Note: the PDK is modified. The flow below ran on ASAP7 with modified .lib files, in which the cells' delays, pin capacitances and power were randomly rescaled. The results are therefore not those of the original ASAP7. The other PDK files (.lef, .gds, wire RC) are unchanged.

## config.mk

```make
export PLATFORM = asap7
export DESIGN_NAME = oam_scan_fsm
export DESIGN_NICKNAME = d
export VERILOG_FILES = /design/src/rtl/gb_ppu_pkg.sv /design/src/rtl/sprite_line_match.sv /design/src/rtl/oam_scan_fsm.sv
export SDC_FILE = /design/constraint.sdc
export NUM_CORES = 1
export LEC_CHECK = 0
export BUFFER_PORTS_ARGS = -buffer_cell BUFx2_ASAP7_75t_R
export CAP_MARGIN = 20
export CORE_MARGIN = 0.75
export CORE_UTILIZATION = 46
export CORNER = TC
export CTS_BUF_LIST = BUFx8_ASAP7_75t_R
export CTS_CLUSTER_DIAMETER = 50
export DETAILED_ROUTE_END_ITERATION = 7
export PLACE_DENSITY = 0.78
export SLEW_MARGIN = 20
export SYNTH_ARGS = -nofsm -noshare
export SYNTH_HDL_FRONTEND = slang
export SYNTH_SLANG_ARGS = --single-unit
export TC_NLDM_LIB_FILES = /design/modified/asap7sc7p5t_AO_RVT_TT_nldm_211120.lib /design/modified/asap7sc7p5t_INVBUF_RVT_TT_nldm_220122.lib /design/modified/asap7sc7p5t_OA_RVT_TT_nldm_211120.lib /design/modified/asap7sc7p5t_SIMPLE_RVT_TT_nldm_211120.lib /design/modified/asap7sc7p5t_SEQ_RVT_TT_nldm_220123.lib
export TNS_END_PERCENT = 1
```

## constraint.sdc

```tcl
# times in ps, capacitances in fF
create_clock -name clk -period 820 [get_ports clk]
set_input_delay 0 -clock clk [delete_from_list [all_inputs] [get_ports clk]]
set_output_delay 0 -clock clk [all_outputs]
set_load 5 [all_outputs]
```

## src/rtl/gb_ppu_pkg.sv

```systemverilog
// Shared PPU definitions: OAM geometry, sprite-queue slot layout and scan FSM states.
// Used by oam_scan_fsm (optional build macro OAM_SCAN_EARLY_EXIT_EN lives there).
package gb_ppu_pkg;

  localparam logic [15:0] OAM_BASE    = 16'hFE00;
  localparam int unsigned MAX_SPRITES = 10;
  localparam int unsigned NUM_OAM     = 40;
  localparam int unsigned OAM_BYTES   = NUM_OAM * 4;

  // One sprite-queue slot, MSB first: Y, X, tile, flags, OAM index.
  typedef struct packed {
    logic [7:0] y;
    logic [7:0] x;
    logic [7:0] tile;
    logic [7:0] flags;
    logic [7:0] oam_index;
  } sprite_entry_t;

  typedef enum logic [1:0] {
    StIdle,
    StScan,
    StDone
  } scan_state_e;

endpackage

```

## src/rtl/sprite_line_match.sv

```systemverilog
// Combinational test of whether a sprite with top coordinate Y covers line LY.
// Sprite Y is stored with a +16 bias, so the line is compared as LY+16 in 9 bits (no wrap).
module sprite_line_match (
  input  logic [7:0] ly_i,
  input  logic [7:0] y_i,
  input  logic       tall_i,
  output logic       match_o
);

  logic [8:0] line_biased;
  logic [8:0] top;
  logic [8:0] bottom;

  // Sprite covers biased rows [Y, Y+h) with h = 16 for 8x16 objects, else 8.
  always_comb begin
    line_biased = {1'b0, ly_i} + 9'd16;
    top         = {1'b0, y_i};
    bottom      = top + (tall_i ? 9'd16 : 9'd8);
    match_o     = (line_biased >= top) && (line_biased < bottom);
  end

endmodule

```

## src/rtl/oam_scan_fsm.sv

```systemverilog
// PPU mode-2 OAM scan: reads all 40 OAM entries and keeps up to 10 sprites that overlap the
// latched line. Optional macro OAM_SCAN_EARLY_EXIT_EN stops the scan once 10 sprites are held.
module oam_scan_fsm
  import gb_ppu_pkg::*;
(
  input  logic                                 clk,
  input  logic                                 rst,
  input  logic                                 start,
  output logic                                 done_out,
  input  logic          [7:0]                  oam_dout,
  output logic          [15:0]                 oam_a,
  output logic          [7:0]                  oam_din,
  output logic                                 oam_wr,
  input  logic          [7:0]                  LCDC,
  input  logic          [7:0]                  LY,
  output sprite_entry_t [MAX_SPRITES-1:0]      sprite_queue,
  output logic          [3:0]                  sprite_count,
  output logic          [7:0]                  mode_2_cycles
);

  localparam logic [3:0] MaxCnt   = 4'(MAX_SPRITES);
  localparam logic [7:0] LastByte = 8'(OAM_BYTES - 1);

  scan_state_e state_q, state_d;
  logic [7:0]  ly_q, ly_d;
  logic        obj_en_q, obj_en_d;
  logic        tall_q, tall_d;
  logic [15:0] oam_a_q, oam_a_d;
  logic        iss_q, iss_d;         // an address is being issued this cycle
  logic        rd_vld_q, rd_vld_d;   // oam_dout carries byte rd_idx_q this cycle
  logic [7:0]  rd_idx_q, rd_idx_d;
  logic [7:0]  y_q, y_d;
  logic [7:0]  x_q, x_d;
  logic [7:0]  tile_q, tile_d;
  sprite_entry_t [MAX_SPRITES-1:0] queue_q, queue_d;
  logic [3:0]  count_q, count_d;
  logic [7:0]  cyc_q, cyc_d;

  logic [7:0]  off;
  logic        eval;
  logic        match;
  logic        store;

  sprite_line_match u_match (
    .ly_i   (ly_q),
    .y_i    (y_q),
    .tall_i (tall_q),
    .match_o(match)
  );

  // Entry evaluation happens on the cycle its flags byte (byte 3) comes back.
  always_comb begin
    off   = oam_a_q[7:0];
    eval  = rd_vld_q && (rd_idx_q[1:0] == 2'd3);
    store = eval && match && obj_en_q && (count_q < MaxCnt);
  end

  // Next-state: start restarts from any state; SCAN issues addresses and collects sprites.
  always_comb begin
    state_d  = state_q;
    ly_d     = ly_q;
    obj_en_d = obj_en_q;
    tall_d   = tall_q;
    oam_a_d  = oam_a_q;
    iss_d    = iss_q;
    rd_vld_d = 1'b0;
    rd_idx_d = rd_idx_q;
    y_d      = y_q;
    x_d      = x_q;
    tile_d   = tile_q;
    queue_d  = queue_q;
    count_d  = count_q;
    cyc_d    = cyc_q;

    if (start) begin
      ly_d     = LY;
      obj_en_d = LCDC[1];
      tall_d   = LCDC[2];
      queue_d  = '0;
      count_d  = '0;
      oam_a_d  = OAM_BASE;
      iss_d    = 1'b1;
      cyc_d    = 8'd1;
      state_d  = StScan;
    end else begin
      unique case (state_q)
        StIdle: begin
        end
        StScan: begin
          if (cyc_q != 8'hFF) cyc_d = cyc_q + 8'd1;
          rd_vld_d = iss_q;
          rd_idx_d = off;
          if (iss_q) begin
            if (off == LastByte) iss_d = 1'b0;
            else                 oam_a_d = oam_a_q + 16'd1;
          end
          if (rd_vld_q) begin
            case (rd_idx_q[1:0])
              2'd0:    y_d    = oam_dout;
              2'd1:    x_d    = oam_dout;
              2'd2:    tile_d = oam_dout;
              default: ;
            endcase
          end
          if (store) begin
            queue_d[count_q] = sprite_entry_t'{
              y:         y_q,
              x:         x_q,
              tile:      tile_q,
              flags:     oam_dout,
              oam_index: {2'b00, rd_idx_q[7:2]}
            };
            count_d = count_q + 4'd1;
          end
          if (eval && (rd_idx_q == LastByte)) state_d = StDone;
`ifdef OAM_SCAN_EARLY_EXIT_EN
          // Queue full: stop reading right away and finish one cycle later.
          if (store && (count_q == MaxCnt - 4'd1)) begin
            iss_d   = 1'b0;
            oam_a_d = oam_a_q;
          end
          if (count_q == MaxCnt) begin
            iss_d   = 1'b0;
            state_d = StDone;
          end
`endif
        end
        StDone: begin
          state_d = StIdle;
        end
        default: begin
          state_d = StIdle;
        end
      endcase
    end
  end

  // State registers with synchronous reset; reset beats a coincident start.
  always_ff @(posedge clk) begin
    if (rst) begin
      state_q  <= StIdle;
      ly_q     <= '0;
      obj_en_q <= 1'b0;
      tall_q   <= 1'b0;
      oam_a_q  <= OAM_BASE;
      iss_q    <= 1'b0;
      rd_vld_q <= 1'b0;
      rd_idx_q <= '0;
      y_q      <= '0;
      x_q      <= '0;
      tile_q   <= '0;
      queue_q  <= '0;
      count_q  <= '0;
      cyc_q    <= '0;
    end else begin
      state_q  <= state_d;
      ly_q     <= ly_d;
      obj_en_q <= obj_en_d;
      tall_q   <= tall_d;
      oam_a_q  <= oam_a_d;
      iss_q    <= iss_d;
      rd_vld_q <= rd_vld_d;
      rd_idx_q <= rd_idx_d;
      y_q      <= y_d;
      x_q      <= x_d;
      tile_q   <= tile_d;
      queue_q  <= queue_d;
      count_q  <= count_d;
      cyc_q    <= cyc_d;
    end
  end

  assign done_out      = (state_q == StDone);
  assign oam_a         = oam_a_q;
  assign oam_din       = 8'h00;
  assign oam_wr        = 1'b0;
  assign sprite_queue  = queue_q;
  assign sprite_count  = count_q;
  assign mode_2_cycles = cyc_q;

  logic unused_lcdc;
  assign unused_lcdc = ^{LCDC[7:3], LCDC[0]};

endmodule

```

## asap7_excerpts/config.mk

```make
# Excerpt of asap7/config.mk
# The design's config.mk overrides what is set with ?=.
export DONT_USE_CELLS          = *x1p*_ASAP7* *xp*_ASAP7*
export DONT_USE_CELLS          += SDF* ICG*
export IO_PLACER_H             ?= M4
export IO_PLACER_V             ?= M5
export MIN_ROUTING_LAYER       ?= M2
export MIN_CLK_ROUTING_LAYER   ?= M4
export MAX_ROUTING_LAYER       ?= M7
```

## asap7_excerpts/tech.lef

```lef
# Excerpt of asap7/lef/asap7_tech_1x_201209.lef
LAYER M2
  TYPE ROUTING ;
  DIRECTION HORIZONTAL ;
  WIDTH 0.018 ;
  PITCH 0.045 0.036 ;
END M2
LAYER M3
  TYPE ROUTING ;
  DIRECTION VERTICAL ;
  PITCH 0.036 ;
  WIDTH 0.018 ;
END M3
LAYER M4
  TYPE ROUTING ;
  DIRECTION HORIZONTAL ;
  PITCH 0.048 ;
  WIDTH 0.024 ;
END M4
LAYER M5
  TYPE ROUTING ;
  DIRECTION VERTICAL ;
  PITCH 0.048 ;
  WIDTH 0.024 ;
END M5
LAYER M6
  TYPE ROUTING ;
  DIRECTION HORIZONTAL ;
  PITCH 0.064 ;
  WIDTH 0.032 ;
END M6
LAYER M7
  TYPE ROUTING ;
  DIRECTION VERTICAL ;
  PITCH 0.064 ;
  WIDTH 0.032 ;
  TYPE ROUTING ;
  DIRECTION VERTICAL ;
END M7
# Excerpt of asap7/lef/asap7sc7p5t_28_R_1x_220121a.lef
SITE asap7sc7p5t
  CLASS CORE ;
  SIZE 0.054 BY 0.270 ;
END asap7sc7p5t
```

## asap7_excerpts/setRC.tcl

```tcl
# Excerpt of asap7/setRC.tcl
# Resistance in kohm and capacitance in fF, per um of wire. Final timing uses extracted values instead.
set_layer_rc -layer M2 -resistance 4.62311E-02 -capacitance 1.84542E-01
set_layer_rc -layer M3 -resistance 3.63251E-02 -capacitance 1.53955E-01
set_layer_rc -layer M4 -resistance 2.03083E-02 -capacitance 1.89434E-01
set_layer_rc -layer M5 -resistance 1.93005E-02 -capacitance 1.71593E-01
set_layer_rc -layer M6 -resistance 1.18619E-02 -capacitance 1.76146E-01
set_layer_rc -layer M7 -resistance 1.25311E-02 -capacitance 1.47030E-01
set_wire_rc -signal -resistance 3.23151E-02 -capacitance 1.73323E-01
set_wire_rc -clock -resistance 5.13971E-02 -capacitance 1.44549E-01
```

## asap7_excerpts/modified/cells.lib

```liberty
/* modified .lib (not the original values) */
/* An excerpt, not the whole library; the values are the modified ones that the flow read. Cells:
   for some kinds of gate, the type with the most total area after synthesis (run 1). It also covers
   part of the worst setup path after synthesis (run 1). Some of that path's arcs have their delay
   table, with only the index points near the path's slews and loads. Of an arc's conditions, only
   those that set its delay on the path are kept. Further tables are examples, with their first few
   index points only. Units and nominal conditions, the same in each file, are given once.
   Everything else is left out. */
/* /design/modified/asap7sc7p5t_AO_RVT_TT_nldm_211120.lib (modified) */
library (asap7sc7p5t_AO_RVT_TT_nldm_211120) {
  delay_model : table_lookup;
  capacitive_load_unit (1,ff);
  leakage_power_unit : "1pW";
  time_unit : "1ps";
  voltage_unit : "1V";
  input_threshold_pct_fall : 50;
  input_threshold_pct_rise : 50;
  nom_voltage : 0.7;
  output_threshold_pct_fall : 50;
  output_threshold_pct_rise : 50;
  slew_lower_threshold_pct_fall : 10;
  slew_lower_threshold_pct_rise : 10;
  slew_upper_threshold_pct_fall : 90;
  slew_upper_threshold_pct_rise : 90;
  lu_table_template (delay_template_7x7_x1) {
    variable_1 : input_net_transition;
    variable_2 : total_output_net_capacitance;
  }
  cell (AO21x1_ASAP7_75t_R) {
    area : 0.08748;
    leakage_power () {
      value : 129.826;
    }
    pin (Y) {
      direction : output;
      function : "(A1 * A2) + (B)";
      max_capacitance : 46.08;
      timing () {
        related_pin : "A2";
        timing_sense : positive_unate;
        timing_type : combinational;
        cell_fall (delay_template_7x7_x1) {
          index_1 ("20, 40, 80");
          index_2 ("0.72, 1.44, 2.88");
          values ( \
            "31.9739, 36.1, 43.248", \
            "38.7383, 43.0416, 50.4383", \
            "48.1344, 52.5825, 60.0786" \
          );
        }
      }
    }
    pin (A1) {
      direction : input;
      capacitance : 0.650549;
    }
    pin (A2) {
      direction : input;
      capacitance : 0.666923;
    }
    pin (B) {
      direction : input;
      capacitance : 0.667762;
    }
  }
}
/* /design/modified/asap7sc7p5t_INVBUF_RVT_TT_nldm_220122.lib (modified) */
library (asap7sc7p5t_INVBUF_RVT_TT_nldm_211120) {
  lu_table_template (delay_template_7x7_x1) {
    variable_1 : input_net_transition;
    variable_2 : total_output_net_capacitance;
  }
  cell (BUFx2_ASAP7_75t_R) {
    area : 0.0729;
    leakage_power () {
      value : 135.062;
    }
    pin (Y) {
      direction : output;
      function : "A";
      max_capacitance : 92.16;
    }
    pin (A) {
      direction : input;
      capacitance : 0.603735;
    }
  }
  cell (BUFx4f_ASAP7_75t_R) {
    area : 0.11664;
    pin (Y) {
      direction : output;
      function : "A";
      max_capacitance : 184.32;
      timing () {
        related_pin : "A";
        timing_sense : positive_unate;
        timing_type : combinational;
        cell_fall (delay_template_7x7_x1) {
          index_1 ("10, 20, 40, 80");
          index_2 ("2.88, 5.76, 11.52, 23.04");
          values ( \
            "25.3723, 29.2118, 36.0508, 48.7465", \
            "30.0527, 33.9824, 40.8045, 53.4387", \
            "38.1841, 42.291, 49.2421, 61.9766", \
            "49.3309, 53.7226, 60.8845, 73.7627" \
          );
        }
      }
    }
    pin (A) {
      direction : input;
      capacitance : 1.13473;
    }
  }
  cell (INVx1_ASAP7_75t_R) {
    area : 0.04374;
    leakage_power () {
      value : 47.0661;
    }
    pin (Y) {
      direction : output;
      function : "!A";
      max_capacitance : 46.08;
      timing () {
        related_pin : "A";
        timing_sense : negative_unate;
        timing_type : combinational;
        cell_rise (delay_template_7x7_x1) {
          index_1 ("5, 10, 20");
          index_2 ("0.72, 1.44");
          values ( \
            "10.4298, 14.8603", \
            "13.136, 17.54", \
            "17.5057, 23.0556" \
          );
        }
      }
    }
    pin (A) {
      direction : input;
      capacitance : 0.867899;
    }
  }
}
/* /design/modified/asap7sc7p5t_OA_RVT_TT_nldm_211120.lib (modified) */
library (asap7sc7p5t_OA_RVT_TT_nldm_211120) {
  lu_table_template (delay_template_7x7_x1) {
    variable_1 : input_net_transition;
    variable_2 : total_output_net_capacitance;
  }
  cell (OA31x2_ASAP7_75t_R) {
    area : 0.2187;
    pin (Y) {
      direction : output;
      function : "(A1 * B1) + (A2 * B1) + (A3 * B1)";
      max_capacitance : 92.16;
      timing () {
        related_pin : "B1";
        timing_sense : positive_unate;
        timing_type : combinational;
        when : "(A1 * !A2 * !A3)";
        cell_fall (delay_template_7x7_x1) {
          index_1 ("5, 10, 20");
          index_2 ("5.76, 11.52");
          values ( \
            "31.5259, 40.6277", \
            "32.9092, 42.0033", \
            "36.1188, 45.2192" \
          );
        }
      }
    }
    pin (A1) {
      direction : input;
      capacitance : 0.952296;
    }
    pin (A2) {
      direction : input;
      capacitance : 0.957222;
    }
    pin (A3) {
      direction : input;
      capacitance : 1.14873;
    }
    pin (B1) {
      direction : input;
      capacitance : 0.541944;
    }
  }
  cell (OAI21x1_ASAP7_75t_R) {
    area : 0.11664;
    leakage_power () {
      value : 119.072;
    }
    pin (Y) {
      direction : output;
      function : "(!A1 * !A2) + (!B)";
      max_capacitance : 46.08;
    }
    pin (A1) {
      direction : input;
      capacitance : 1.20139;
    }
    pin (A2) {
      direction : input;
      capacitance : 1.0287;
    }
    pin (B) {
      direction : input;
      capacitance : 1.35075;
    }
  }
}
/* /design/modified/asap7sc7p5t_SIMPLE_RVT_TT_nldm_211120.lib (modified) */
library (asap7sc7p5t_SIMPLE_RVT_TT_nldm_211120) {
  lu_table_template (delay_template_7x7_x1) {
    variable_1 : input_net_transition;
    variable_2 : total_output_net_capacitance;
  }
  power_lut_template (power_template_7x7_x1) {
    variable_1 : input_transition_time;
    variable_2 : total_output_net_capacitance;
  }
  cell (AND2x2_ASAP7_75t_R) {
    area : 0.08748;
    pin (Y) {
      direction : output;
      function : "(A * B)";
      max_capacitance : 92.16;
      timing () {
        related_pin : "A";
        timing_sense : positive_unate;
        timing_type : combinational;
        cell_fall (delay_template_7x7_x1) {
          index_1 ("10, 20, 40");
          index_2 ("1.44, 2.88");
          values ( \
            "30.8495, 35.4343", \
            "36.0958, 40.5147", \
            "45.5255, 50.0716" \
          );
        }
      }
    }
    pin (A) {
      direction : input;
      capacitance : 0.671823;
    }
    pin (B) {
      direction : input;
      capacitance : 0.731588;
    }
  }
  cell (AND3x1_ASAP7_75t_R) {
    area : 0.08748;
    leakage_power () {
      value : 79.6004;
    }
    pin (Y) {
      direction : output;
      function : "(A * B * C)";
      max_capacitance : 46.08;
      internal_power () {
        related_pin : "C";
        rise_power (power_template_7x7_x1) {
          index_1 ("5, 10");
          index_2 ("0.72, 1.44, 2.88");
          values ( \
            "0.103842, 0.108372, 0.11324", \
            "0.100427, 0.104749, 0.109647" \
          );
        }
      }
    }
    pin (A) {
      direction : input;
      capacitance : 0.819759;
    }
    pin (B) {
      direction : input;
      capacitance : 0.768691;
    }
    pin (C) {
      direction : input;
      capacitance : 0.767683;
    }
  }
  cell (MAJx2_ASAP7_75t_R) {
    area : 0.13122;
    leakage_power () {
      value : 289.062;
    }
    pin (Y) {
      direction : output;
      function : "(A * B) + (A * C) + (B * C)";
      max_capacitance : 92.16;
      timing () {
        related_pin : "A";
        timing_sense : positive_unate;
        timing_type : combinational;
        cell_rise (delay_template_7x7_x1) {
          index_1 ("5, 10");
          index_2 ("1.44, 2.88");
          values ( \
            "26.6039, 31.3247", \
            "28.4149, 33.1263" \
          );
        }
      }
    }
    pin (A) {
      direction : input;
      capacitance : 0.65738;
    }
    pin (B) {
      direction : input;
      capacitance : 1.24048;
    }
    pin (C) {
      direction : input;
      capacitance : 1.05491;
    }
  }
  cell (NAND2x1_ASAP7_75t_R) {
    area : 0.08748;
    leakage_power () {
      value : 65.6896;
    }
    pin (Y) {
      direction : output;
      function : "(!A) + (!B)";
      max_capacitance : 46.08;
      timing () {
        related_pin : "A";
        timing_sense : negative_unate;
        timing_type : combinational;
        cell_rise (delay_template_7x7_x1) {
          index_1 ("5, 10");
          index_2 ("0.72, 1.44, 2.88");
          values ( \
            "10.9997, 14.1418, 20.2702", \
            "12.818, 16.0632, 22.1712" \
          );
        }
      }
    }
    pin (A) {
      direction : input;
      capacitance : 1.00999;
    }
    pin (B) {
      direction : input;
      capacitance : 1.01014;
    }
  }
  cell (NOR2x1_ASAP7_75t_R) {
    area : 0.08748;
    leakage_power () {
      value : 112.426;
    }
    pin (Y) {
      direction : output;
      function : "(!A * !B)";
      max_capacitance : 46.08;
      timing () {
        related_pin : "A";
        timing_sense : negative_unate;
        timing_type : combinational;
        cell_rise (delay_template_7x7_x1) {
          index_1 ("20, 40, 80");
          index_2 ("0.72, 1.44, 2.88");
          values ( \
            "16.4421, 20.3699, 27.3423", \
            "20.4157, 25.1471, 33.3681", \
            "25.4375, 31.7111, 42.051" \
          );
        }
      }
      internal_power () {
        related_pin : "B";
        rise_power (power_template_7x7_x1) {
          index_1 ("5, 10, 20");
          index_2 ("0.72, 1.44, 2.88");
          values ( \
            "0.307909, 0.313944, 0.31828", \
            "0.298148, 0.307433, 0.310009", \
            "0.291445, 0.296393, 0.30189" \
          );
        }
      }
    }
    pin (A) {
      direction : input;
      capacitance : 1.1816;
    }
    pin (B) {
      direction : input;
      capacitance : 1.20027;
    }
  }
  cell (OR2x2_ASAP7_75t_R) {
    area : 0.08748;
    leakage_power () {
      value : 114.141;
    }
    pin (Y) {
      direction : output;
      function : "(A) + (B)";
      max_capacitance : 92.16;
    }
    pin (A) {
      direction : input;
      capacitance : 0.699269;
    }
    pin (B) {
      direction : input;
      capacitance : 0.718654;
    }
  }
  cell (OR4x1_ASAP7_75t_R) {
    area : 0.10206;
    pin (Y) {
      direction : output;
      function : "(A) + (B) + (C) + (D)";
      max_capacitance : 46.08;
      timing () {
        related_pin : "D";
        timing_sense : positive_unate;
        timing_type : combinational;
        cell_fall (delay_template_7x7_x1) {
          index_1 ("20, 40");
          index_2 ("1.44, 2.88, 5.76");
          values ( \
            "62.3882, 71.8222, 87.617", \
            "67.2506, 76.6368, 92.4268" \
          );
        }
      }
    }
    pin (A) {
      direction : input;
      capacitance : 0.822721;
    }
    pin (B) {
      direction : input;
      capacitance : 0.76156;
    }
    pin (C) {
      direction : input;
      capacitance : 0.755932;
    }
    pin (D) {
      direction : input;
      capacitance : 0.78278;
    }
  }
  cell (TIELOx1_ASAP7_75t_R) {
    area : 0.04374;
    leakage_power () {
      value : 1.92048;
    }
    pin (L) {
      direction : output;
      function : "0";
    }
  }
  cell (XNOR2x2_ASAP7_75t_R) {
    area : 0.16038;
    leakage_power () {
      value : 167.941;
    }
    pin (Y) {
      direction : output;
      function : "(A * B) + (!A * !B)";
      max_capacitance : 92.16;
      timing () {
        related_pin : "A";
        timing_sense : positive_unate;
        timing_type : combinational;
        when : "B";
        cell_rise (delay_template_7x7_x1) {
          index_1 ("5, 10, 20");
          index_2 ("1.44, 2.88, 5.76");
          values ( \
            "25.6957, 30.0322, 37.4794", \
            "27.0505, 31.3865, 38.8352", \
            "29.6885, 34.0101, 41.431" \
          );
        }
      }
    }
    pin (A) {
      direction : input;
      capacitance : 1.31308;
    }
    pin (B) {
      direction : input;
      capacitance : 1.26947;
    }
  }
}
/* /design/modified/asap7sc7p5t_SEQ_RVT_TT_nldm_220123.lib (modified) */
library (asap7sc7p5t_SEQ_RVT_TT_nldm_220123) {
  lu_table_template (delay_template_7x7) {
    variable_1 : input_net_transition;
    variable_2 : total_output_net_capacitance;
  }
  power_lut_template (passive_power_template_7x1) {
    variable_1 : input_transition_time;
  }
  cell (DFFHQNx1_ASAP7_75t_R) {
    area : 0.2916;
    leakage_power () {
      value : 181.492;
    }
    pin (QN) {
      direction : output;
      function : "IQN";
      max_capacitance : 46.08;
      timing () {
        related_pin : "CLK";
        timing_sense : non_unate;
        timing_type : rising_edge;
        cell_fall (delay_template_7x7) {
          index_1 ("5, 10");
          index_2 ("0.72, 1.44, 2.88");
          values ( \
            "49.0282, 54.6794, 63.6605", \
            "50.9061, 56.5558, 65.5377" \
          );
        }
      }
    }
    pin (CLK) {
      direction : input;
      capacitance : 0.678872;
      internal_power () {
        when : "(!D * !QN)";
        fall_power (passive_power_template_7x1) {
          index_1 ("5, 10");
          values ( \
            "0.786157, 0.781455" \
          );
        }
      }
    }
    pin (D) {
      direction : input;
      capacitance : 0.799115;
    }
    ff (IQN,IQNN) {
      clocked_on : "CLK";
      next_state : "!D";
    }
  }
}
```

(results with the modified .lib)
# ---- Word-level counts from Yosys, hierarchy flattened
# Cells that the tools add are included.
dict set report totals {
  register_bits 474
  out_inout_bits 438
  elab_cells 127
}
dict set report classes {
  addsub 5
  magnitude_cmp 5
  n_eq_ne 11
  muxes 14
  n_bitwise 4
  reduce_logical 23
}
# cell count
set op_table {}
lappend op_table {{400-bit bitwise mux} 1}
lappend op_table {{40-bit demux with 4-bit select} 1}
lappend op_table {{40-bit 2-to-1 mux} 1}
lappend op_table {{16-bit by 1-bit adder with 16-bit output (second input constant)} 1}
lappend op_table {{8-bit equality test (second input constant)} 2}
lappend op_table {{2-bit AND reduction} 6}
lappend op_table {{4-bit AND reduction} 3}
lappend op_table {{8-bit by 5-bit adder with 9-bit output (second input constant)} 1}
lappend op_table {{8-bit by 9-bit adder with 9-bit output} 1}
lappend op_table {{9-bit by 8-bit >= comparator with 1-bit output} 1}
lappend op_table {{9-bit < comparator} 1}
lappend op_table {{8-bit by 1-bit adder with 8-bit output (second input constant)} 1}
lappend op_table {{1-bit 2-to-1 mux} 8}
lappend op_table {{8-bit inequality test (second input constant)} 1}
lappend op_table {{1-bit logical AND} 7}
lappend op_table {{2-bit equality test (second input constant)} 3}
lappend op_table {{4-bit by 5-bit < comparator with 1-bit output (second input constant)} 1}
lappend op_table {{5-bit 2-to-1 mux} 1}
lappend op_table {{4-bit by 1-bit adder with 4-bit output (second input constant)} 1}
lappend op_table {{2-bit by 1-bit equality test with 1-bit output (second input constant)} 2}
lappend op_table {{4-bit by 1-bit >= comparator with 1-bit output (second input constant)} 1}
lappend op_table {{2-bit zero test} 2}
lappend op_table {{4-bit < comparator (second input constant)} 1}
lappend op_table {{2-bit inequality test (second input constant)} 2}
lappend op_table {{other kinds (8)} 12}

# ---- Depth between registers and ports, before layout
# Gate-level depths: netlist (run 1).
dict set report depth {
  depth_word 8
  mapped_depth 11
  ltp_nobuf 8
}

# ---- Hierarchy
# From an unflattened synthesis (run 1), not the netlist that was laid out.
dict set report hier_totals {
  hier_cells 2408
  hier_area_um2 300.144
}
# module n_inst cells_each area_each_um2
set by_module_without_submodules {}
lappend by_module_without_submodules {oam_scan_fsm 1 2336 292.358}
lappend by_module_without_submodules {sprite_line_match 1 72 7.786}

# ---- Worst setup path before layout (run 1)
# No wires, ideal clock.
dict set report synth_path {
  kind {reg-to-reg}
  startpoint {register y_q[3]}
  endpoint {register queue_q, in the netlist sprite_queue[105]}
  setup_time_ps 22.1
  arrival_ps 548.8
  required_ps 797.9
  path_slack_ps 249.1
  stages_incl_launch_ff 12
  n_path_buf 3
  period_less_slack_ps 570.9
  cell_sequence {DFFHQNx1 -> BUFx4f -> AO21x1 -> OR4x1 -> AND2x2 -> OR3x1 -> OA31x2 -> OR5x1 -> BUFx6f -> BUFx4f -> NOR2x1 -> OR2x2}
}
dict set report synth_between {
  elab_chain_cells 7
  word_cells_on_any_way 8
  classes_between {add/sub (1); order compare (2); reduce/logical (5)}
}
# item line_no
set synth_rtl {}
lappend synth_rtl {{start: declaration} oam_scan_fsm.sv:32} ;# logic [7:0] y_q, y_d;
lappend synth_rtl {{start signal: assignment} oam_scan_fsm.sv:164} ;# y_q <= y_d;
lappend synth_rtl {{8-bit by 9-bit adder with 9-bit output} sprite_line_match.sv:18} ;# bottom = top + (tall_i ? 9'd16 : 9'd8);
lappend synth_rtl {{9-bit < comparator} sprite_line_match.sv:19} ;# match_o = (line_biased >= top) && (line_biased < bottom);
lappend synth_rtl {{1-bit logical AND *} sprite_line_match.sv:19}
lappend synth_rtl {{1-bit logical AND * (3 in a row)} oam_scan_fsm.sv:55} ;# store = eval && match && obj_en_q && (count_q < MaxCnt);
lappend synth_rtl {{2-bit AND reduction (no line) *} --}
lappend synth_rtl {{end signal: assignment} oam_scan_fsm.sv:167} ;# queue_q <= queue_d;
lappend synth_rtl {{end: declaration} oam_scan_fsm.sv:35} ;# sprite_entry_t [MAX_SPRITES-1:0] queue_q, queue_d;
# Mark *: on every way between the ends. The rest lies on a longest branch, timed or not.
# A chain may end at the register's enable or synchronous reset.

# ---- Worst setup path in the final report (run 1)
dict set report layout_path {
  startpoint {register ly_q[4]}
  endpoint {register queue_q, in the netlist sprite_queue[180]}
}
dict set report layout_between {
  elab_chain_cells 7
  word_cells_on_any_way 8
  classes_between {add/sub (1); order compare (2); reduce/logical (5)}
}
# item line_no
set layout_rtl {}
lappend layout_rtl {{start: declaration} oam_scan_fsm.sv:25} ;# logic [7:0] ly_q, ly_d;
lappend layout_rtl {{start signal: assignment} oam_scan_fsm.sv:157} ;# ly_q <= ly_d;
lappend layout_rtl {{8-bit by 5-bit adder with 9-bit output *} sprite_line_match.sv:16} ;# line_biased = {1'b0, ly_i} + 9'd16;
lappend layout_rtl {{9-bit by 8-bit >= comparator with 1-bit output / 9-bit < comparator (equally long branches)} sprite_line_match.sv:19}
lappend layout_rtl {{1-bit logical AND *} sprite_line_match.sv:19}
lappend layout_rtl {{1-bit logical AND * (3 in a row)} oam_scan_fsm.sv:55}
lappend layout_rtl {{2-bit AND reduction (no line) *} --}
# Marked as above.

# ---- Cells and area after synthesis (run 1), for the excerpt's cell types
# cell count total_area_um2
set synth_cells_by_type {}
lappend synth_cells_by_type {DFFHQNx1 454 132.386}
lappend synth_cells_by_type {AND3x1 240 20.995}
lappend synth_cells_by_type {NOR2x1 237 20.733}
lappend synth_cells_by_type {OR2x2 234 20.470}
lappend synth_cells_by_type {INVx1 430 18.808}
lappend synth_cells_by_type {OAI21x1 160 18.662}
lappend synth_cells_by_type {BUFx2 176 12.830}
lappend synth_cells_by_type {NAND2x1 71 6.211}
lappend synth_cells_by_type {XNOR2x2 13 2.085}
lappend synth_cells_by_type {OR4x1 16 1.633}
lappend synth_cells_by_type {AND2x2 16 1.400}
lappend synth_cells_by_type {AO21x1 9 0.787}
lappend synth_cells_by_type {BUFx4f 4 0.467}
lappend synth_cells_by_type {OA31x2 1 0.219}
lappend synth_cells_by_type {MAJx2 1 0.131}
lappend synth_cells_by_type {TIELOx1 1 0.044}
lappend synth_cells_by_type {{types not in the excerpt (25)} 328 33.869}
lappend synth_cells_by_type {{all cells} 2391 291.731}

# ---- Slew, load and delay along the worst setup path after synthesis (run 1)
# No wires, ideal clock.
dict set report synth_path_start {
  kind {reg-to-reg}
  launch_clock_arrival_ps 0.0
}
# cell arc edge_in_out in_slew_ps output_load_fF cell_delay_ps out_arrival_ps
set synth_path_arcs {}
lappend synth_path_arcs {DFFHQNx1 CLK->QN rise->fall 0.0 1.13 50.4 50.4}
lappend synth_path_arcs {BUFx4f A->Y fall->fall 24.1 8.14 38.5 88.9}
lappend synth_path_arcs {AO21x1 A2->Y fall->fall 24.2 2.45 42.6 131.5}
lappend synth_path_arcs {OR4x1 D->Y fall->fall 29.9 1.69 66.4 197.9}
lappend synth_path_arcs {AND2x2 A->Y fall->fall 30.2 2.27 43.5 241.4}
lappend synth_path_arcs {OR3x1 B->Y fall->fall 18.6 0.53 42.5 283.9}
lappend synth_path_arcs {OA31x2 B1->Y fall->fall 16.9 5.84 35.3 319.1}
lappend synth_path_arcs {OR5x1 E->Y fall->fall 23.6 3.17 88.7 407.8}
lappend synth_path_arcs {BUFx6f A->Y fall->fall 49.6 11.00 46.2 453.9}
lappend synth_path_arcs {BUFx4f A->Y fall->fall 24.0 11.82 42.8 496.8}
lappend synth_path_arcs {NOR2x1 A->Y fall->rise 32.0 0.72 18.8 515.6}
lappend synth_path_arcs {OR2x2 B->Y rise->rise 26.5 0.80 33.2 548.8}
dict set report synth_capture {
  arrival_ps 548.8
  required_ps 797.9
  path_slack_ps 249.1
}

(results with the modified .lib)
==> implementation parameters, run 1 <==
Parameter                              Value

Status
  Outcome    finished, final reports clean

Place
  Placed Area    320 sq um
  Gpl congestion    0.576
  Port Buf Inserts    429
  Worst setup timing slack at the placement stage    120 ps
  Detailed Place HPWL    5110 microns
  Placed cell count    2936

Hold path
  HP Start    oam_dout[0]
  Hold Path Stages    6
  Class of the tightest hold or removal check    input pin to register
  End point of the most critical hold path    y_q[0]

Timing
  Final setup skew    9.18 ps
  Least-Margin Pin Slew    284 ps
  Crit share post-route    86.3%
  Post-route minimum period    707 ps
  Post-Route Setup TNS    0 ps
  F_max    1410 MHz
  Final count of pins violating max slew    0
  Number of failing hold endpoints at the final stage    0
  Endpoints failing setup    0
  Unrepaired setup endpoints after global routing    no
  Final WS setup    113 ps
  Worst rel slew slack    11.3%
  Tightest hold margin    11.3 ps

Worst setup path
  Worst Setup SP    ly_q[4]
  Critical path arrival    822 ps
  Reg-to-Reg Start    ly_q[4]
  Capturing point of the worst reg2reg path    sprite_queue[180]
  Buf/Inv on CP    2
  Crit. End Element    register
  Data required time at the worst endpoint    935 ps
  Critical path's top delay family    simple AND/OR/NAND/NOR gates
  Internal reg-to-reg setup slack    113 ps
  Worst reg2reg path depth    9
  Crit-path max FO    18
  Kind of critical path    register to register
  Slowest cell on the critical path    OR4x1_ASAP7_75t_R
  Levels on crit path    9
  CP cell instances    INVx1 > AO221x1 > AO32x1 > NAND3x1 > NAND2x1 > OR4x1 > BUFx3 > AND3x1 > OR2x2
  Sort of element at the start of the critical path    register
  Slowest Stage Delay on Critical Path    141 ps

Layout
  Ratio of cells with drive above 1 in the final layout    34.3%
  Final standard cell area without fillers    340 sq um
  Count of nets after finishing    2887
  Area growth, synth to finish    16.5%
  Antenna Diode Count    0
  Most common cell after layout, fill and taps aside    BUFx2_ASAP7_75t_R
  Most frequent cells in the layout    BUFx2_ASAP7_75t_R (526), INVx1_ASAP7_75t_R (460), DFFHQNx1_ASAP7_75t_R (454)
  Post-route non-filler standard cell count    3135
  Final standard cell utilization of the core    53.8%

Pwr
  Reported leakage power    298 nW
  Power per standard cell area    4980 nW/um^2
  IR drop worst, VDD    2010 uV
  Total chip power    1.69 mW

Drt
  Post-route DRC    0
  Sum of routed wire length over all layers    7230 microns
  Count of antenna-violating nets left after detailed routing    0
  Detailed Route Iter0 Violations    617
  Via-to-Cell Ratio    6.90
  Detailed-route wire length per cell    2.30 microns
  Vias after detailed routing    21632
  Count of TritonRoute iterations in the first routing pass    4

Run
  Number of violations of the max-capacitance limit    0

Clock tree
  Resized cells post-CTS    0
  Clk slew on worst S/H paths    23 ps
  H-tree levels    2
  CTS tree    done
  Clock network latency to the later pin of the worst-skew pair    125 ps
  Root buf cell    BUFx8_ASAP7_75t_R
  Number of clock sinks seen by CTS    454
  TritonCTS Buffers    56
  Clock Tree Buf Depth    3

Global routing
  Number of global-route vias before repair    19617
  First-pass GRT wire length    10700 microns
  Total global routing track utilization    11.8%
  Global route total overflow    0
  Pin count of the biggest net entering global routing    84

Synth
  Yosys warnings    1
  Fraction of registers with async set/reset    0%
  Flip-flop cell with the highest count after synthesis    DFFHQNx1_ASAP7_75t_R
  Post-synth cell types    41
  Syn_area_per_cell    0.122 sq um
  Register bit total from synthesis    454
  Number of instances in the synthesized netlist    2391
  Register area share after synthesis    45.4%
  Cell Area, Synth    292 sq um

Die
  IO Count    465
  Horizontal die dimension    26.7 microns
  Starting utilization of the core area    46.2%
  Die outline height    26.7 microns
  Placement row count    93
  Die area    712 sq um
  Floorplan Core Area    632 sq um
registers in the layout, indices dropped and copies added (netlist names), 2 cells and up:
signal and cells:
rd_idx_q 8, x_q 8, tile_q 8, mode_2_cycles 8, ly_q 8, sprite_count 4, oam_a 16, sprite_queue 380
y_q 8, state_q 2
tightest hold or removal path: stages:
cell and delay (ps):
BUFx2_ASAP7_75t_R 20, BUFx2_ASAP7_75t_R 24, BUFx2_ASAP7_75t_R 24, BUFx2_ASAP7_75t_R 24, BUFx2_ASAP7_75t_R 31, OA211x2_ASAP7_75t_R 29
per-layer routing:
metal / vias up / global-route usage (%) / wire, microns
M7: - / 0 / 0
M3: 1618 / 23.8 / 3390
M6: 0 / 0 / 0
M4: 352 / 3.59 / 979
M2: 11349 / 27.7 / 2580
M5: 0 / 2.74 / 282
M1: 8313 / - / -
kinds of logic (layout without fill, tap and decap cells):
kind of cell / count (synthesis) / count (layout) / synth area share [%]
xor+xnor: 16 / 16 / 0.880
other cells: 1 / 29 / 0.0150
fa+ha+maj: 1 / 1 / 0.0450
compound gates: 245 / 245 / 10.1
buf+inv: 645 / 1128 / 12.5
simple gates: 1029 / 1029 / 31.1
flops: 454 / 454 / 45.4
report_power, final:
part           switching (mW)  internal, mW  leakage (nW)
logic                  0.0358        0.0273           205
clock network           0.301         0.428          15.0
registers             0.00413         0.895          78.5
total                   0.341          1.35           298
synthesized netlist by cell type (all sizes together), types with 13 or more instances:
| library cell | number | share of area (%) |
|---|---|---|
| NOR2 | 237 | 7.1 |
| NAND2 | 71 | 2.1 |
| OR4 | 16 | 0.56 |
| INV | 431 | 6.5 |
| OA211 | 44 | 1.8 |
| OR3 | 200 | 6.0 |
| DFFHQN | 454 | 45 |
| OAI21 | 160 | 6.4 |
| OR2 | 234 | 7.0 |
| BUF | 214 | 6.0 |
| AND3 | 240 | 7.2 |
| AND2 | 16 | 0.48 |
| XNOR2 | 13 | 0.71 |
how the worst max path moves through the flow:
stage	endpoint	slack (ps)
finish	sprite_queue[180]	113
global route	sprite_queue[180]	90
CTS	sprite_queue[184]	115
detailed placement	sprite_queue[181]	120
global placement	sprite_queue[184]	135
floorplan	sprite_queue[105]	249
area by class of cell:
cell class              count  area (sq um)
tie cells                  29          1.27
repair buffers            597          45.5
flip-flops and latches    454           132
fillers                  3020           292
clock inverters            42          2.04
multi-input cells        1291           123
well taps                 233          6.79
clock buffers              58          10.1
inverters                 431          18.9
repair_timing:
item                                   in CTS  in global routing
endpoints found under the hold margin      74                  0
setup buffers                               0                  0
hold buffers                               97                  0
(Power assumes the default switching activity.)
==> inputs of run 2 (changes only) <==
Settings changed: ABC_AREA set to 1, PLACE_DENSITY 0.78 to 0.77.
(results with the modified .lib)
==> implementation parameters, run 2 <==
Parameter                              Value

Layout
  Number of flip-flops under the largest register name    380
  Most common cell after layout, fill and taps aside    BUFx2_ASAP7_75t_R
  Ratio of cells with drive above 1 in the final layout    26.6%
  Area growth, synth to finish    12.5%
  Count of nets after finishing    3318
  Antenna Diode Count    0
  Most frequent cells in the layout    BUFx2_ASAP7_75t_R (529), NOR2x1_ASAP7_75t_R (504), INVx1_ASAP7_75t_R (480)
  Final standard cell utilization of the core    52.1%

Timing
  Endpoints failing setup    0
  Unrepaired setup endpoints after global routing    no
  Crit share post-route    84.7%
  Least-Margin Pin Slew    253 ps
  Final count of pins violating max slew    0
  Final setup skew    14.4 ps
  Worst rel slew slack    21.0%
  Post-Route Setup TNS    0 ps
  F_max    1440 MHz
  Post-route minimum period    695 ps
  Number of failing hold endpoints at the final stage    0
  Tightest hold margin    10.3 ps

Hold path
  Class of the tightest hold or removal check    input pin to register
  HP Start    rst
  Hold Path Stages    7
  End point of the most critical hold path    iss_q

Worst setup path
  Slowest cell on the critical path    NAND3x2_ASAP7_75t_R
  Crit-path max FO    54
  Data required time at the worst endpoint    929 ps
  Internal reg-to-reg setup slack    125 ps
  Buf/Inv on CP    2
  Kind of critical path    register to register
  Crit. End Element    register
  Sort of element at the start of the critical path    register
  Critical path's top delay family    simple AND/OR/NAND/NOR gates
  Slowest Stage Delay on Critical Path    112 ps
  CP cell instances    INVx5 > NAND3x2 > XOR2x1 > NOR2x1 > AOI21x1 > OAI21x1 > NAND3x2 > BUFx24 > NOR3x1 > NOR2x1
  Worst reg2reg path depth    10
  Capturing point of the worst reg2reg path    sprite_queue[67]
  Critical path arrival    804 ps
  Reg-to-Reg Start    y_q[5]

Clock tree
  Clk slew on worst S/H paths    24 ps
  TritonCTS Buffers    60
  Number of clock sinks seen by CTS    454
  Root buf cell    BUFx8_ASAP7_75t_R
  Clock Tree Buf Depth    3
  CTS tree    done
  H-tree levels    2
  Resized cells post-CTS    0
  Clock network latency to the later pin of the worst-skew pair    135 ps

Die
  Die outline height    29.5 microns
  Starting utilization of the core area    46.3%
  IO Count    465
  Horizontal die dimension    29.5 microns
  Placement row count    103
  Die area    869 sq um
  Floorplan Core Area    778 sq um

Drt
  Post-route DRC    0
  Post-route M2 wirelength    3120 microns
  Vias after detailed routing    24508
  Sum of routed wire length over all layers    8730 microns
  Count of TritonRoute iterations in the first routing pass    4
  Count of antenna-violating nets left after detailed routing    0
  Detail Route M3 WL    4320 microns
  DR WL M4    933 microns
  Via-to-Cell Ratio    6.84
  Detailed-route wire length per cell    2.43 microns
  Detailed Route Iter0 Violations    701

Synth
  Syn_area_per_cell    0.126 sq um
  Register bit total from synthesis    454
  Yosys warnings    1
  Top post-synthesis cells by area    DFFHQNx1_ASAP7_75t_R (37%), NOR2x1_ASAP7_75t_R (12%), NOR3x1_ASAP7_75t_R (12%), OAI21x1_ASAP7_75t_R (10%), NAND2x1_ASAP7_75t_R (8.1%)
  Cell Area, Synth    360 sq um
  Yosys top cell by area    DFFHQNx1_ASAP7_75t_R
  Synth top area share    36.8%
  Top-count cell post-synth    NOR2x1_ASAP7_75t_R
  Flip-flop cell with the highest count after synthesis    DFFHQNx1_ASAP7_75t_R
  Post-synth cell types    37
  Register area share after synthesis    36.8%
  Number of instances in the synthesized netlist    2853
  Commonest cells in the synthesized netlist    NOR2x1_ASAP7_75t_R (505), INVx1_ASAP7_75t_R (461), DFFHQNx1_ASAP7_75t_R (454), NAND2x1_ASAP7_75t_R (333), OAI21x1_ASAP7_75t_R (312)
  Fraction of registers with async set/reset    0%

Pwr
  IR drop worst, VDD    2330 uV
  Reported leakage power    377 nW
  Power per standard cell area    4280 nW/um^2

Place
  Gpl congestion    0.553
  Port Buf Inserts    429
  Detailed Place HPWL    5870 microns

Global routing
  Total global routing track utilization    11.8%
  Pin count of the biggest net entering global routing    155
  Global route total overflow    0
  Number of global-route vias before repair    22013
  First-pass GRT wire length    12600 microns

Run
  Number of violations of the max-capacitance limit    0

Status
  Outcome    finished, final reports clean
==> run 2: repair_timing <==
item	4_1_cts	5_1_grt
hold endpoints to repair	102	0
setup buffers	0	0
hold buffers	100	0
==> run 2: cell type report <==
class                      instances  area [sq um]
multi-input combinational       1675           182
clock buffer                      60          10.5
clock inverter                    38          2.32
timing repair buffer             591          48.0
fill                            3897           373
sequential                       454           132
tap                              258          7.52
tie                               29          1.27
inverter                         480          21.5
==> run 2: tightest hold or removal path: cells and delay by family <==
kind / cells / cell delay [ps]
AOI/OAI and AO/OA: 1 / 14
buffers and inverters: 6 / 146
==> run 2: power breakdown <==
group | internal, mW | switching, mW
Clock | 0.444 | 0.319
Combinational | 0.0290 | 0.0450
Sequential | 0.895 | 0.00280
Total | 1.37 | 0.367
==> run 2: cell families (layout without fill, tap and decap cells) <==
group,Yosys count,after routing,share of synthesized area [%]
and+or+nand+nor,1168,1168,34.4
buffers and inverters,723,1169,12.8
AOI/OAI and AO/OA,499,499,15.6
DFF,454,454,36.8
xor gates and xnor gates,8,8,0.360
other,1,29,0.0121
==> run 2: worst max path at each step <==
stage | start | to | cells after the start
global placement | y_q[5] | sprite_queue[29] | 10
global route | y_q[5] | sprite_queue[67] | 10
floorplan | y_q[6] | sprite_queue[310] | 12
CTS | y_q[5] | sprite_queue[35] | 10
detailed placement | y_q[5] | sprite_queue[38] | 10
finish | y_q[5] | sprite_queue[67] | 10
==> run 2: per-stage QoR <==
step	power, mW	instances	instance area [sq um]	setup WS, ps
after CTS	1.74	3580	403	146
after global routing	1.76	3585	405	111
after floorplan	0.992	2881	361	312
after global placement	0.998	3382	383	158
final	1.74	3585	405	125
after detailed placement	0.998	3382	383	157
==> run 2: metal layers <==
metal  share of wire [%]  GRT usage (%)
M3                    50           24.4
M6                 0.034              0
M5                   4.0           2.75
M2                    36           26.5
M4                    11           3.53
M7                     0              0
==> inputs of run 3 (changes only) <==
Settings changed: PLACE_DENSITY 0.77 to 0.79.
Clock period 820 ps to 580 ps, I/O delays scaled along.
(results with the modified .lib)
==> implementation parameters, run 3 (synthesis results as in run 2) <==
Parameter                              Value

Clock tree
  Clock Tree Buf Depth    3
  Root buf cell    BUFx8_ASAP7_75t_R
  Clk slew on worst S/H paths    24 ps
  CTS tree    done
  TritonCTS Buffers    59
  Number of clock sinks seen by CTS    454
  H-tree levels    2
  Clock network latency to the later pin of the worst-skew pair    134 ps

Timing
  Final setup skew    12.8 ps
  Number of failing hold endpoints at the final stage    0
  F_max    1760 MHz
  Endpoints failing setup    0
  Tightest hold margin    12.4 ps
  Post-route minimum period    568 ps
  Least-Margin Pin Slew    282 ps
  Crit share post-route    97.9%
  Worst rel slew slack    11.8%
  Post-Route Setup TNS    0 ps
  Unrepaired setup endpoints after global routing    yes
  Final count of pins violating max slew    0

Die
  Floorplan Core Area    778 sq um
  Horizontal die dimension    29.5 microns
  IO Count    465
  Placement row count    103
  Die area    869 sq um
  Die outline height    29.5 microns
  Starting utilization of the core area    46.3%

Global routing
  Total global routing track utilization    11.9%
  Number of global-route vias before repair    22348
  Global route total overflow    0
  First-pass GRT wire length    12800 microns
  Pin count of the biggest net entering global routing    73

Pwr
  IR drop worst, VDD    3150 uV
  Reported leakage power    386 nW
  Power per standard cell area    5990 nW/um^2
  Total chip power    2.45 mW

Status
  Outcome    finished, final reports clean

Worst setup path
  Crit. End Element    register
  Crit-path max FO    64
  Data required time at the worst endpoint    690 ps
  Kind of critical path    register to register
  Critical path arrival    678 ps
  Sort of element at the start of the critical path    register

Drt
  Via-to-Cell Ratio    6.85
  Count of TritonRoute iterations in the first routing pass    4
  Sum of routed wire length over all layers    8820 microns
  Vias after detailed routing    24886
  Count of antenna-violating nets left after detailed routing    0
  Post-route DRC    0
  Detailed-route wire length per cell    2.43 microns
  Detailed Route Iter0 Violations    471

Layout
  Antenna Diode Count    0
  Most common cell after layout, fill and taps aside    BUFx2_ASAP7_75t_R
  Most frequent cells in the layout    BUFx2_ASAP7_75t_R (533), NOR2x1_ASAP7_75t_R (504), INVx1_ASAP7_75t_R (483)
  Number of flip-flops under the largest register name    380
  Final standard cell area without fillers    409 sq um
  Area used by sequential logic in the layout    132 sq um
  Area growth, synth to finish    13.7%
  Fill cell instance count of the final layout    3883
  Count of nets after finishing    3362
  Post-route non-filler standard cell count    3635
  Ratio of cells with drive above 1 in the final layout    27.7%
  Combined area of the multi-input logic cells    182 sq um

Place
  Gpl congestion    0.557
  Detailed Place HPWL    6130 microns
  Port Buf Inserts    429
  Placed cell count    3426
  Placed Area    388 sq um

Run
  Number of violations of the max-capacitance limit    0

Hold path
  Class of the tightest hold or removal check    input pin to register
## run 3: cell count changes in the layout (fill, tap and decap cells not counted), moves of 3 or more
cell,before,now
INVx1_ASAP7_75t_R,480,483
BUFx3_ASAP7_75t_R,34,62
BUFx10_ASAP7_75t_R,0,3
BUFx6f_ASAP7_75t_R,20,33
BUFx24_ASAP7_75t_R,8,5
BUFx2_ASAP7_75t_R,529,533
## run 3: timing repair
| action | CTS | global route |
|---|---|---|
| gates resized for setup | 0 | 6 |
| hold buffers | 104 | 0 |
| endpoints found under the setup margin | 0 | 40 |
| hold endpoints to repair | 105 | 0 |
| setup buffers | 0 | 0 |
## run 3: final timing paths
kind                            cells past startpoint        startpoint           endpoint  slack (ps)
worst max-delay path                               12           ly_q[5]  sprite_queue[198]          12
worst min-delay path                                7       oam_dout[6]  sprite_queue[294]          12
worst max register to register                     12           ly_q[5]  sprite_queue[198]          12
worst min register to register                      1  mode_2_cycles[2]   mode_2_cycles[2]          71
## run 3: critical path, stage by stage, from the launching register on
cell and delay, ps:
DFFHQNx1_ASAP7_75t_R 77, NOR2x1_ASAP7_75t_R 33, NAND2x1_ASAP7_75t_R 27, NOR2x1_ASAP7_75t_R 24
INVx1_ASAP7_75t_R 35, AND2x2_ASAP7_75t_R 44, NAND2x1_ASAP7_75t_R 12, NAND2x1_ASAP7_75t_R 14
OAI21x1_ASAP7_75t_R 46, NAND3x2_ASAP7_75t_R 57, BUFx24_ASAP7_75t_R 67, NOR3x1_ASAP7_75t_R 42
NOR2x1_ASAP7_75t_R 23
## run 3: layout make-up
cell class	instances	area share (%)
Clock inverter	44	0.630
Timing Repair Buffer	636	12.7
Tap cell	258	1.84
Multi-Input combinational cell	1675	44.4
Clock buffer	59	2.52
Sequential cell	454	32.3
Inverter	480	5.25
Tie cell	29	0.310
## run 3: metrics by stage
stage	setup WS, ps	util, %
CTS	14.6	52.5
floorplan	72.5	-
finish	11.9	52.6
detailed placement	27.7	49.8
global placement	31.2	49.8
global route	-7.22	52.6
## run 3: metal layers
metal	track usage, %	routed length, microns	vias to the layer above
M1	-	-	9670
M2	26.9	3150	13375
M3	24.9	4400	1462
M4	3.39	944	379
M5	2.56	322	0
M6	0	0	0
M7	0	0	-
## run 3: where the power goes
group	leakage, nW	switching, mW	internal [mW]
registers	78.5	0.00382	1.27
logic	292	0.0643	0.0440
clock network	15.7	0.453	0.620
total	386	0.521	1.93
